### src/rtl/uart_tx_if.sv
`default_nettype none
`timescale 1ns/1ps
// +---------------------------------------------------------------------------+
// | Module      : uart_tx_if                                                  |
// | Description : Request/config/serial-line bundle for the UART transmitter. |
// |               master = request source (drives byte, valid, config),       |
// |               slave  = uart_tx (drives TX_OUT and Busy).                  |
// | Signals     : P_DATA     byte to send                                     |
// |               Data_Valid send request                                     |
// |               PAR_EN     insert parity bit                                |
// |               PAR_TYP    0: even parity (^data), 1: odd parity (~^data)   |
// |               Prescale   clocks per bit (0 means 2**PRESCALE_WIDTH)       |
// |               TX_OUT     serial line, idle high                           |
// |               Busy       request would not be accepted                    |
// | Revision    : 1.0  initial release                                        |
// +---------------------------------------------------------------------------+
interface uart_tx_if #(
    parameter int DATA_WIDTH     = 8,
    parameter int PRESCALE_WIDTH = 6
);
    logic [DATA_WIDTH-1:0]     P_DATA;
    logic                      Data_Valid;
    logic                      PAR_EN;
    logic                      PAR_TYP;
    logic [PRESCALE_WIDTH-1:0] Prescale;
    logic                      TX_OUT;
    logic                      Busy;

    modport master (
        output P_DATA,
        output Data_Valid,
        output PAR_EN,
        output PAR_TYP,
        output Prescale,
        input  TX_OUT,
        input  Busy
    );

    modport slave (
        input  P_DATA,
        input  Data_Valid,
        input  PAR_EN,
        input  PAR_TYP,
        input  Prescale,
        output TX_OUT,
        output Busy
    );
endinterface
`default_nettype wire

### src/rtl/uart_tx.sv
`default_nettype none
`timescale 1ns/1ps
// +---------------------------------------------------------------------------+
// | Module      : uart_tx                                                     |
// | Description : Serial UART transmitter. Sends start bit, DATA_WIDTH data   |
// |               bits LSB first, optional parity bit and one stop bit.       |
// |               Every bit lasts the latched Prescale clocks (0 => 64 with   |
// |               the default PRESCALE_WIDTH). TX_OUT comes from a flop.      |
// | Ports       : clk    system clock, rising edge                            |
// |               rst    asynchronous reset, active LOW                       |
// |               io_tx  uart_tx_if.slave: P_DATA, Data_Valid, PAR_EN,        |
// |                      PAR_TYP, Prescale in; TX_OUT, Busy out               |
// | Config      : UART_TX_HOLD_REG_EN defined -> one-entry holding register;  |
// |               a request queued during a frame starts right after its      |
// |               stop bit with no idle gap, and Busy means "holding          |
// |               register full". Undefined -> single buffer, Busy covers     |
// |               the whole frame.                                            |
// | Revision    : 1.0  initial release                                        |
// +---------------------------------------------------------------------------+
module uart_tx #(
    parameter int DATA_WIDTH     = 8,
    parameter int PRESCALE_WIDTH = 6
) (
    input  logic     clk,
    input  logic     rst,
    uart_tx_if.slave io_tx
);

    localparam int                        IDX_W      = (DATA_WIDTH > 1) ? $clog2(DATA_WIDTH) : 1;
    localparam logic [IDX_W-1:0]          c_LAST_IDX = IDX_W'(DATA_WIDTH - 1);
    localparam logic [IDX_W-1:0]          c_IDX_ONE  = IDX_W'(1);
    localparam logic [PRESCALE_WIDTH-1:0] c_CNT_ONE  = PRESCALE_WIDTH'(1);

    typedef enum logic [2:0] {
        S_IDLE   = 3'd0,
        S_START  = 3'd1,
        S_DATA   = 3'd2,
        S_PARITY = 3'd3,
        S_STOP   = 3'd4
    } state_t;

    // ------------------------------------------------------------------
    // Registers
    // ------------------------------------------------------------------
    state_t                    r_state;
    logic [PRESCALE_WIDTH-1:0] r_cnt;
    logic [IDX_W-1:0]          r_idx;
    logic [DATA_WIDTH-1:0]     r_data;
    logic                      r_par_en;
    logic                      r_par_typ;
    logic [PRESCALE_WIDTH-1:0] r_prescale;
    logic                      r_tx_out;
    logic                      r_busy;

    // ------------------------------------------------------------------
    // Combinational next-state signals
    // ------------------------------------------------------------------
    state_t                    w_state_nxt;
    logic [PRESCALE_WIDTH-1:0] w_cnt_nxt;
    logic [IDX_W-1:0]          w_idx_nxt;
    logic                      w_tx_nxt;
    logic                      w_busy_nxt;
    logic                      w_bit_end;
    logic                      w_accept;
    logic                      w_start_in;

`ifdef UART_TX_HOLD_REG_EN
    logic                      r_hold_full;
    logic [DATA_WIDTH-1:0]     r_hold_data;
    logic                      r_hold_par_en;
    logic                      r_hold_par_typ;
    logic [PRESCALE_WIDTH-1:0] r_hold_prescale;
    logic                      w_start_hold;
    logic                      w_accept_hold;
`endif

    // The counter wraps naturally, so Prescale=0 gives a full 2**W period:
    // 0 - 1 = all ones is the last count.
    assign w_bit_end = (r_cnt == (r_prescale - c_CNT_ONE));
    assign w_accept  = io_tx.Data_Valid & ~r_busy;

`ifdef UART_TX_HOLD_REG_EN
    // A request arriving during a frame parks in the holding register, except
    // on the very last stop cycle, where it is launched directly instead so
    // the FSM never sits in IDLE with a queued request.
    assign w_accept_hold = w_accept && (r_state != S_IDLE) &&
                           !((r_state == S_STOP) && w_bit_end);
`endif

    // ------------------------------------------------------------------
    // FSM next-state logic
    // ------------------------------------------------------------------
    always_comb begin
        w_state_nxt  = r_state;
        w_cnt_nxt    = r_cnt;
        w_idx_nxt    = r_idx;
        w_start_in   = 1'b0;
`ifdef UART_TX_HOLD_REG_EN
        w_start_hold = 1'b0;
`endif
        case (r_state)
            S_IDLE: begin
                w_cnt_nxt = '0;
                w_idx_nxt = '0;
                if (w_accept) begin
                    w_state_nxt = S_START;
                    w_start_in  = 1'b1;
                end
            end
            S_START: begin
                w_cnt_nxt = r_cnt + c_CNT_ONE;
                if (w_bit_end) begin
                    w_cnt_nxt   = '0;
                    w_idx_nxt   = '0;
                    w_state_nxt = S_DATA;
                end
            end
            S_DATA: begin
                w_cnt_nxt = r_cnt + c_CNT_ONE;
                if (w_bit_end) begin
                    w_cnt_nxt = '0;
                    if (r_idx == c_LAST_IDX) begin
                        w_idx_nxt   = '0;
                        w_state_nxt = r_par_en ? S_PARITY : S_STOP;
                    end else begin
                        w_idx_nxt = r_idx + c_IDX_ONE;
                    end
                end
            end
            S_PARITY: begin
                w_cnt_nxt = r_cnt + c_CNT_ONE;
                if (w_bit_end) begin
                    w_cnt_nxt   = '0;
                    w_state_nxt = S_STOP;
                end
            end
            S_STOP: begin
                w_cnt_nxt = r_cnt + c_CNT_ONE;
                if (w_bit_end) begin
                    w_cnt_nxt   = '0;
                    w_state_nxt = S_IDLE;
`ifdef UART_TX_HOLD_REG_EN
                    if (r_hold_full) begin
                        w_state_nxt  = S_START;
                        w_start_hold = 1'b1;
                    end else if (w_accept) begin
                        w_state_nxt  = S_START;
                        w_start_in   = 1'b1;
                    end
`endif
                end
            end
            default: begin
                w_state_nxt = S_IDLE;
                w_cnt_nxt   = '0;
                w_idx_nxt   = '0;
            end
        endcase
    end

    // ------------------------------------------------------------------
    // Line value for the next cycle. Data/parity use r_data, which was
    // loaded on entry to START and is therefore stable by the time the
    // FSM reaches DATA or PARITY.
    // ------------------------------------------------------------------
    always_comb begin
        w_tx_nxt = 1'b1;
        case (w_state_nxt)
            S_START:  w_tx_nxt = 1'b0;
            S_DATA:   w_tx_nxt = r_data[w_idx_nxt];
            S_PARITY: w_tx_nxt = r_par_typ ? ~(^r_data) : (^r_data);
            default:  w_tx_nxt = 1'b1;
        endcase
    end

`ifdef UART_TX_HOLD_REG_EN
    assign w_busy_nxt = (r_hold_full | w_accept_hold) & ~w_start_hold;
`else
    assign w_busy_nxt = (w_state_nxt != S_IDLE);
`endif

    // ------------------------------------------------------------------
    // State and output registers
    // ------------------------------------------------------------------
    always_ff @(posedge clk or negedge rst) begin
        if (!rst) begin
            r_state  <= S_IDLE;
            r_cnt    <= '0;
            r_idx    <= '0;
            r_tx_out <= 1'b1;
            r_busy   <= 1'b0;
        end else begin
            r_state  <= w_state_nxt;
            r_cnt    <= w_cnt_nxt;
            r_idx    <= w_idx_nxt;
            r_tx_out <= w_tx_nxt;
            r_busy   <= w_busy_nxt;
        end
    end

    // Active-frame configuration, captured only when a frame is launched so
    // input changes mid-frame have no effect.
    always_ff @(posedge clk or negedge rst) begin
        if (!rst) begin
            r_data     <= '0;
            r_par_en   <= 1'b0;
            r_par_typ  <= 1'b0;
            r_prescale <= '0;
        end else if (w_start_in) begin
            r_data     <= io_tx.P_DATA;
            r_par_en   <= io_tx.PAR_EN;
            r_par_typ  <= io_tx.PAR_TYP;
            r_prescale <= io_tx.Prescale;
        end
`ifdef UART_TX_HOLD_REG_EN
        else if (w_start_hold) begin
            r_data     <= r_hold_data;
            r_par_en   <= r_hold_par_en;
            r_par_typ  <= r_hold_par_typ;
            r_prescale <= r_hold_prescale;
        end
`endif
    end

`ifdef UART_TX_HOLD_REG_EN
    always_ff @(posedge clk or negedge rst) begin
        if (!rst) begin
            r_hold_full     <= 1'b0;
            r_hold_data     <= '0;
            r_hold_par_en   <= 1'b0;
            r_hold_par_typ  <= 1'b0;
            r_hold_prescale <= '0;
        end else if (w_accept_hold) begin
            r_hold_full     <= 1'b1;
            r_hold_data     <= io_tx.P_DATA;
            r_hold_par_en   <= io_tx.PAR_EN;
            r_hold_par_typ  <= io_tx.PAR_TYP;
            r_hold_prescale <= io_tx.Prescale;
        end else if (w_start_hold) begin
            r_hold_full     <= 1'b0;
        end
    end
`endif

    assign io_tx.TX_OUT = r_tx_out;
    assign io_tx.Busy   = r_busy;

endmodule
`default_nettype wire

### src/flat_wrapper.sv
// flat-port wrapper written by rule: the top's interface ports become plain ports
module uart_tx_flat 
#(
    parameter int DATA_WIDTH     = 8,
    parameter int PRESCALE_WIDTH = 6
)
  (clk, rst, io_tx_P_DATA, io_tx_Data_Valid, io_tx_PAR_EN, io_tx_PAR_TYP, io_tx_Prescale, io_tx_TX_OUT, io_tx_Busy);
  uart_tx_if #(.DATA_WIDTH(DATA_WIDTH), .PRESCALE_WIDTH(PRESCALE_WIDTH)) io_tx_i ();
  input  logic clk;
  input  logic rst;
  input wire logic [$bits(io_tx_i.P_DATA)-1:0] io_tx_P_DATA;
  input wire logic [$bits(io_tx_i.Data_Valid)-1:0] io_tx_Data_Valid;
  input wire logic [$bits(io_tx_i.PAR_EN)-1:0] io_tx_PAR_EN;
  input wire logic [$bits(io_tx_i.PAR_TYP)-1:0] io_tx_PAR_TYP;
  input wire logic [$bits(io_tx_i.Prescale)-1:0] io_tx_Prescale;
  output wire logic [$bits(io_tx_i.TX_OUT)-1:0] io_tx_TX_OUT;
  output wire logic [$bits(io_tx_i.Busy)-1:0] io_tx_Busy;
  assign io_tx_i.P_DATA = io_tx_P_DATA;
  assign io_tx_i.Data_Valid = io_tx_Data_Valid;
  assign io_tx_i.PAR_EN = io_tx_PAR_EN;
  assign io_tx_i.PAR_TYP = io_tx_PAR_TYP;
  assign io_tx_i.Prescale = io_tx_Prescale;
  assign io_tx_TX_OUT = io_tx_i.TX_OUT;
  assign io_tx_Busy = io_tx_i.Busy;
  uart_tx #(.DATA_WIDTH(DATA_WIDTH), .PRESCALE_WIDTH(PRESCALE_WIDTH)) u_core (.clk(clk), .rst(rst), .io_tx(io_tx_i));
endmodule
### config.mk
export PLATFORM = asap7
export DESIGN_NAME = uart_tx_flat
export DESIGN_NICKNAME = d
export VERILOG_FILES = /design/src/rtl/uart_tx_if.sv /design/src/rtl/uart_tx.sv /design/src/flat_wrapper.sv
export SDC_FILE = /design/constraint.sdc
export NUM_CORES = 1
export LEC_CHECK = 0
export BUFFER_PORTS_ARGS = -buffer_cell BUFx4_ASAP7_75t_R
export CAP_MARGIN = 10
export CORE_MARGIN = 1
export CORE_UTILIZATION = 64
export CORNER = BC
export DETAILED_ROUTE_END_ITERATION = 8
export PLACE_DENSITY_LB_ADDON = 0.15
export SYNTH_ARGS = -nofsm -noshare
export SYNTH_HDL_FRONTEND = slang
export SYNTH_SLANG_ARGS = --single-unit
### constraint.sdc
# times in ps, capacitances in fF
create_clock -name clk -period 650 [get_ports clk]
set_input_delay 130 -clock clk [delete_from_list [all_inputs] [get_ports clk]]
set_output_delay 130 -clock clk [all_outputs]
set_load 1 [all_outputs]
# After elaboration in Yosys (flattened, before gate mapping)
# Index checks and enable logic that the tools add are counted.
# Widths: inputs -> output; s select.
# totals
elab_cells,50
out_inout_bits,2
in_bits,19
ff_bits,30
# classes
n_mux,20
add_sub_neg,3
n_reduce_logical,5
bitwise,3
n_eq_ne,9
order_cmp,1
# ops
operator,count
$mux 3,10
$pmux 3 s5,1
$eq 3x2->1 const B,4
$mux 6,2
$pmux 3 s3,1
$reduce_xor 8->1,1
$add 6x1->6 const B,1
$eq 3x1->1 const B,2
$eq 3x3->1 const B,2
$eq 6x6->1,1
$sub 6x1->6 const B,1
$lt 3x4->1 const B,1
$mux 1,4
$reduce_or 4->1,1
$add 3x1->3 const B,1
$bmux 1 s3,1
$logic_not 3->1,1
$pmux 1 s3,1
$reduce_bool 3->1,1
$not 1->1,2
$reduce_or 2->1,1
$and 1x1->1,1

# Logic depth before layout (Yosys ltp)
# Gate-level depths: netlist of the first run.
# logic_depth
word_depth,7
ltp_mapped,10
ltp_nobuf,10

# Worst setup path after synthesis of the first run
# OpenSTA, ideal clock, no wires.
# synth_timing
kind,reg-to-reg
from,reg u_core.r_prescale[1]
to,reg u_core.r_tx_out (netlist: u_core.io_tx.TX_OUT)
setup_time_ps,15.1
path_buffers,1
synth_period_minus_slack_ps,287.3
t_required_ps,634.9
arrival_time_ps,272.3
path_slack_ps,362.7
stages_incl_launch_ff,11
path_cell_list,DFFASRHQNx1 > AND4x1 > XNOR2x2 > OR3x2 > AO21x2 > BUFx6f > AO21x2 > OA21x2 > OR4x1 > AND5x1 > OAI21x1
# synth_via
elab_chain_len,7
elab_cells_between_ends,16
classes_between,add/sub (1); eq/ne (4); mux (11)
# synth_rtl
element,line,text
start: declaration,uart_tx.sv:51,logic [PRESCALE_WIDTH-1:0] r_prescale;
start signal: assignment,uart_tx.sv:213,r_prescale <= io_tx.Prescale;
$sub 6x1->6 (*),uart_tx.sv:79,assign w_bit_end = (r_cnt == (r_prescale - c_CNT_ONE));
$eq 6x6->1 (*),uart_tx.sv:79,
$mux 3 (on tied branches),"uart_tx.sv:112, uart_tx.sv:120",
$pmux 3 s3,uart_tx.sv:101,case (r_state)
$bmux 1 s3,uart_tx.sv:170,S_DATA: w_tx_nxt = r_data[w_idx_nxt];
$mux 1 (not written as such),uart_tx.sv:170,
$pmux 1 s3 (*),uart_tx.sv:168,case (w_state_nxt)
named net u_core.w_tx_nxt,uart_tx.sv:61,logic w_tx_nxt;
end signal: assignment,uart_tx.sv:196,r_tx_out <= w_tx_nxt;
end: declaration,uart_tx.sv:52,logic r_tx_out;
# Mark *: on every way through the listed nets, which the timed path passes. The rest lies on a longest branch. The select of a mux whose other input is x is not followed.
# A chain may end at the register's enable or synchronous reset.

# Worst setup path in the final report of the first run
# Ends and elaborated chain as after synthesis.

==> flow_summary.toml, run 1 <==
[detailed_routing]
drcViolationCount = 0
vias = 1832
drtAntennaViolNets = 0
wl_per_cell_um = 1.57
avgViaCountPerCell = 6.32
routed_wl_um = 454
first_pass_iters = 4
drt-initial-drc-count = 17

[die]
die_w_um = 8.63
row_count = 24
coreArea_um2 = 42.7
fp.dieArea_um2 = 74.5
die_h_um = 8.63
start_util = 0.659
io_pins = 21

[synthesis]
synth_compound_area_frac = 0.180
ys.flop_type = "DFFASRHQNx1"
yosysTopAreaCell = "DFFASRHQNx1"
syn_avg_cell_area_um2 = 0.143
synth_area_leaders = "DFFASRHQNx1 (40%), XNOR2x2 (5.7%), NOR2x1 (5.3%)"
synth_comb_area_leader = "simple AND/OR/NAND/NOR gates"
synthArstFlopShare = 1.00
seq_area_frac_synth = 0.404
ys_seq_elements = 30
synth_xor_area_frac = 0.0979
synth_fa_ha_area_frac = 0.00466
syn_area_um2 = 28.1
synth_simple_gate_area_frac = 0.253
synth_warnings = 1
syn-instance-count = 197
synth_cell_types = 36
synth_top_area_frac = 0.404

[grt]
grt_pass1_vias = 1740
grt_max_degree = 34
grt_pass1_wl_um = 770
grt_usage = 0.0801
grt_overflow = 0

[setup_path]
crit_required_ps = 672
criticalPathCategory = "reg -> reg"
critPathCaptureType = "flip-flop"
timing.reg2reg.setup_slack_ps = 341
cp-startpoint = "u_core.r_prescale[1]"
cp-endpoint = "u_core.io_tx.TX_OUT"
critPathLaunchType = "flip-flop"
cp.arrival_ps = 331
cp_max_fo = 13
timing.rr.end = "u_core.io_tx.TX_OUT"
rr_startpoint = "u_core.r_prescale[1]"
worstRegToRegCells = 9

[placed_design]
io_buffers = 20
place_hpwl_um = 365
gp_congestion = 0.501

[power_and_ir_drop]
power.density_nw_per_um2 = 12900
p_sw_uw = 157
power_uw = 420
p_sw_frac = 0.374
p_leak_nw = 16.9
internal_power_uw = 263
pwr-share-clk = 0.086
vdd_drop_max_mv = 2.58
power.share.combinational = 0.563
p_seq_frac = 0.351

[cells_and_area]
final_cell_mix = "DFFASRHQNx1 (30), TIEHIx1 (30), BUFx4 (20)"
synthToLayoutAreaGrowth_pct = 15.4
fillers = 225
final-seq-area_um2 = 11.4
drive_gt1_frac = 0.293
multi_input_area_um2 = 15.1
diodes = 0
finalNetCount = 261

[sta]
tightest_slew_ps = 216
setup_viol = 0
fmax_mhz = 3240
finalHoldViolations = 0
report.final.slew_viol_count = 0
fin_crit_sh = 0.475
relSlewSlack = 0.326
min_period_ps = 309
fin_skew_ps = 2.90
finalSetupTns_ps = 0
rsz0062_at_grt = "false"

[cts]
cts_tree = "done"
ctsHoldBuffers = 0
cts_resized = 0
cts.sinks = 30
cts_root_buf = "BUFx2"
htree_levels = 2
cts_setup_buffers = 0
clkTransAtPathRegs_ps = 20
cts.path.max_buffers = 2
clk_latency_ps = 36
numCtsBuffers = 5

[min_path]
min_from = "u_core.r_cnt[4]"
hold_depth = 2
hp-class = "reg -> reg"

[status]
outcome = "finished, final reports clean"

[run]
maxCapViolations = 0
## area by class of cell
type	instances	area share
clock buffers	7	0.0157
inverters	18	0.0242
multi-input cells	137	0.464
flip-flops and latches	30	0.350
well taps	48	0.0431
tie cells	30	0.0404
repair buffers	20	0.0628
## per-layer routing
metal  wire length [µm]  vias up  global-route usage
M1                    -      731                   -
M2                  161      991               0.171
M3                  238       96               0.161
M4                   42       14              0.0299
M5                   12        0              0.0285
M6                    0        0                   0
M7                    0        -                   0
## worst max-delay path, stage by stage (launching register included)
cell and delay (ps):
DFFASRHQNx1 56, AND4x1 35, XNOR2x2 27, OR3x2 30, AO21x2 33, AO221x2 34, OA21x2 19, OR4x1 26
AND5x1 21, OAI21x1 9
## worst min path at each step
stage,endpoint,slack (ps)
2_1_floorplan,u_core.r_cnt[4],49
3_3_place_gp,u_core.r_cnt[4],52
3_5_place_dp,u_core.r_cnt[4],52
4_1_cts,u_core.r_cnt[4],52
5_1_grt,u_core.r_cnt[4],54
6_report,u_core.r_cnt[4],53
## power groups by stage
stage / Clock, mW / Combinational, mW / Sequential, mW
final: 0.0359 / 0.236 / 0.148
after global routing: 0.0385 / 0.245 / 0.150
after detailed placement: 0 / 0.236 / 0.149
after CTS: 0.0362 / 0.236 / 0.147
after global placement: 0 / 0.231 / 0.149
after floorplan: 0 / 0.227 / 0.137
## Yosys cell counts (3+ instances only)
master	number
AND2x2	3
AND3x1	12
XNOR2x2	10
AO21x1	16
OR3x1	8
OR4x1	7
XOR2x2	5
INVx1	18
AND4x1	4
NOR2x1	17
OA211x2	4
OA21x2	9
NAND2x1	11
BUFx2	10
NAND3x1	3
DFFASRHQNx1	30
OAI21x1	4
## metrics by stage
step / cell area (µm²) / util / instances / worst slack, ps / hold slack (ps)
final: 32.5 / 0.761 / 290 / 341 / 52.5
after global routing: 32.5 / 0.761 / 290 / 334 / 53.6
after CTS: 32.5 / 0.761 / 290 / 343 / 52.4
after detailed placement: 32.0 / 0.749 / 283 / 333 / 52.3
after global placement: 32.0 / 0.749 / 283 / 338 / 51.5
after floorplan: 29.4 / - / 226 / 363 / 49.2
## flip-flops by register name, indices dropped and copies added (netlist names)
name / count
u_core.io_tx.Busy: 1
u_core.io_tx.TX_OUT: 1
u_core.r_cnt: 6
u_core.r_data: 8
u_core.r_idx: 3
u_core.r_par_en: 1
u_core.r_par_typ: 1
u_core.r_prescale: 6
u_core.r_state: 3
## cell families (layout without fill, tap and decap cells)
| kind of cell | Yosys count | after routing |
|---|---|---|
| AND/OR/NAND/NOR | 74 | 74 |
| AO/OA/AOI/OAI | 45 | 45 |
| flip-flops | 30 | 30 |
| buffers and inverters | 29 | 45 |
| XOR/XNOR | 17 | 17 |
| adder cells (fa/ha/maj) | 1 | 1 |
| other | 1 | 30 |
Note: power is estimated with default switching activity, not from simulation.
==> run 2, diff against run 1 <==
--- a/config.mk
+++ b/config.mk
@@ -8,7 +8,7 @@
 export BUFFER_PORTS_ARGS = -buffer_cell BUFx4_ASAP7_75t_R
 export CAP_MARGIN = 10
 export CORE_MARGIN = 1
-export CORE_UTILIZATION = 64
+export CORE_UTILIZATION = 59
 export CORNER = BC
 export DETAILED_ROUTE_END_ITERATION = 8
 export PLACE_DENSITY_LB_ADDON = 0.15
==> constraint.sdc (replaced) <==
# times in ps, capacitances in fF
create_clock -name clk -period 290 [get_ports clk]
set_input_delay 58 -clock clk [delete_from_list [all_inputs] [get_ports clk]]
set_output_delay 58 -clock clk [all_outputs]
set_load 1 [all_outputs]
==> run 2 against run 1 <==
Die area rose by 6.5%. Via count rose by 3.6%. Largest cell class unchanged. Count of clock-buffer cells in the layout rose by 1. Clock skew rose by 0.090 ps. Largest power group unchanged. Register-to-register slack got worse by 330 ps.
==> flow_summary.toml, run 2 (same netlist as run 1, synthesis figures left out) <==
[die]
fp.dieArea_um2 = 79.3
row_count = 25
die_w_um = 8.91
io_pins = 21
die_h_um = 8.91
coreArea_um2 = 46.3
start_util = 0.608

[setup_path]
slowest_delay_ps = 55
worstPathCellList = "AND4x1 > XNOR2x2 > OR3x2 > AO21x2 > BUFx6f > AO211x2 > OA21x2 > OR4x1 > AND5x1 > OAI21x1"
critPathLaunchType = "flip-flop"
cp_num_buf_inv = 1
slowest_stage = "DFFASRHQNx1"
rr_startpoint = "u_core.r_prescale[1]"
criticalPathCategory = "reg -> reg"
cp_max_fo = 11
cp.arrival_ps = 307
critPathCaptureType = "flip-flop"
cp-startpoint = "u_core.r_prescale[1]"
crit_required_ps = 313
critPathTopFamily = "simple AND/OR/NAND/NOR gates"

[detailed_routing]
avgViaCountPerCell = 6.24
drt-initial-drc-count = 49
wl_per_cell_um = 1.51
drtAntennaViolNets = 0
routed_wl_um = 460
vias = 1898
drcViolationCount = 0
first_pass_iters = 4

[power_and_ir_drop]
pwr-share-clk = 0.116
power.share.combinational = 0.567
vdd_drop_max_mv = 5.68
p_leak_nw = 18.6
internal_power_uw = 649
power.density_nw_per_um2 = 29800
p_sw_uw = 364
p_sw_frac = 0.359
p_seq_frac = 0.317

[placed_design]
io_buffers = 20
place_hpwl_um = 375
dp_cells = 295
gp_congestion = 0.523

[cells_and_area]
fin_cells = 304
top_register = "u_core.r_data"
diodes = 0
fin_util = 0.734
finalNetCount = 272
largest_reg_flops = 8
synthToLayoutAreaGrowth_pct = 20.7
largestRegisters = "u_core.r_data x8, u_core.r_cnt x6, u_core.r_prescale x6"
final_cell_mix = "DFFASRHQNx1 (30), TIEHIx1 (30), BUFx4 (20)"
drive_gt1_frac = 0.327

[sta]
relSlewSlack = 0.779
min_period_ps = 284
tightest_slew_ps = 70.6
fmax_mhz = 3520
report.final.slew_viol_count = 0
fin_crit_sh = 0.979
finalSetupTns_ps = 0
setup_viol = 0
rsz0062_at_grt = "false"
fin_skew_ps = 2.99
whs_ps = 27.9
finalHoldViolations = 0

[cts]
cts_tree = "done"
htree_levels = 2
cts.sinks = 30
cts_setup_buffers = 0
cts_root_buf = "BUFx2"
cts.path.max_buffers = 2
clkTransAtPathRegs_ps = 21
ctsHoldBuffers = 0
numCtsBuffers = 5
clk_latency_ps = 36
cts_resized = 0

[status]
outcome = "finished, final reports clean"

[grt]
grt_pass1_wl_um = 786
grt_pass1_vias = 1792
grt_overflow = 0
grt_max_degree = 31
grt_usage = 0.0784

[run]
maxCapViolations = 0

[min_path]
hp-class = "in -> async"
## run 2: cell count changes in the layout (fill, tap and decap cells not counted)
cell,previous run,this run
BUFx2,7,6
BUFx3,0,9
BUFx8,0,1
BUFx6f,0,2
BUFx12,0,1
## run 2: area by class of cell
type,instances,area (µm²)
timing repair buffer,31,3.12
multi-input combinational,137,15.1
sequential,30,11.4
clock buffer,8,0.846
inverter,18,0.787
fill,257,12.3
tie,30,1.31
tap,50,1.46
## run 2: power by group through the flow
stage / combinational, mW / sequential (mW) / clock, mW
final: 0.574 / 0.321 / 0.118
after floorplan: 0.509 / 0.307 / 0
after CTS: 0.568 / 0.322 / 0.118
after global routing: 0.593 / 0.327 / 0.122
after detailed placement: 0.566 / 0.326 / 0
after global placement: 0.559 / 0.324 / 0
## run 2: stage by stage
| step | total power, mW | cell area, µm² | worst slack, ps |
|---|---|---|---|
| finish | 1.01 | 34.0 | 5.95 |
| global route | 1.04 | 34.0 | 0.639 |
| CTS | 1.01 | 33.9 | 5.24 |
| detailed placement | 0.892 | 33.0 | 7.77 |
| global placement | 0.884 | 33.0 | 12.3 |
| floorplan | 0.815 | 29.4 | 2.66 |
## run 2: routing by layer
metal,global-route usage,routed length (µm)
M7,0,0
M6,0,0
M5,0.0181,9
M4,0.0325,38
M3,0.157,233
M2,0.175,180
## run 2: path summary, 6_finish.rpt
kind                                       end  slack, ps  cells past startpoint
min reg2reg                    u_core.r_cnt[4]         54                      2
min in group clk              u_core.r_data[3]         38                      2
max reg2reg                u_core.io_tx.TX_OUT          6                     10
min                            u_core.r_idx[1]         28                      1
max                        u_core.io_tx.TX_OUT          6                     10
max in group asynchronous  u_core.io_tx.TX_OUT        234                      1
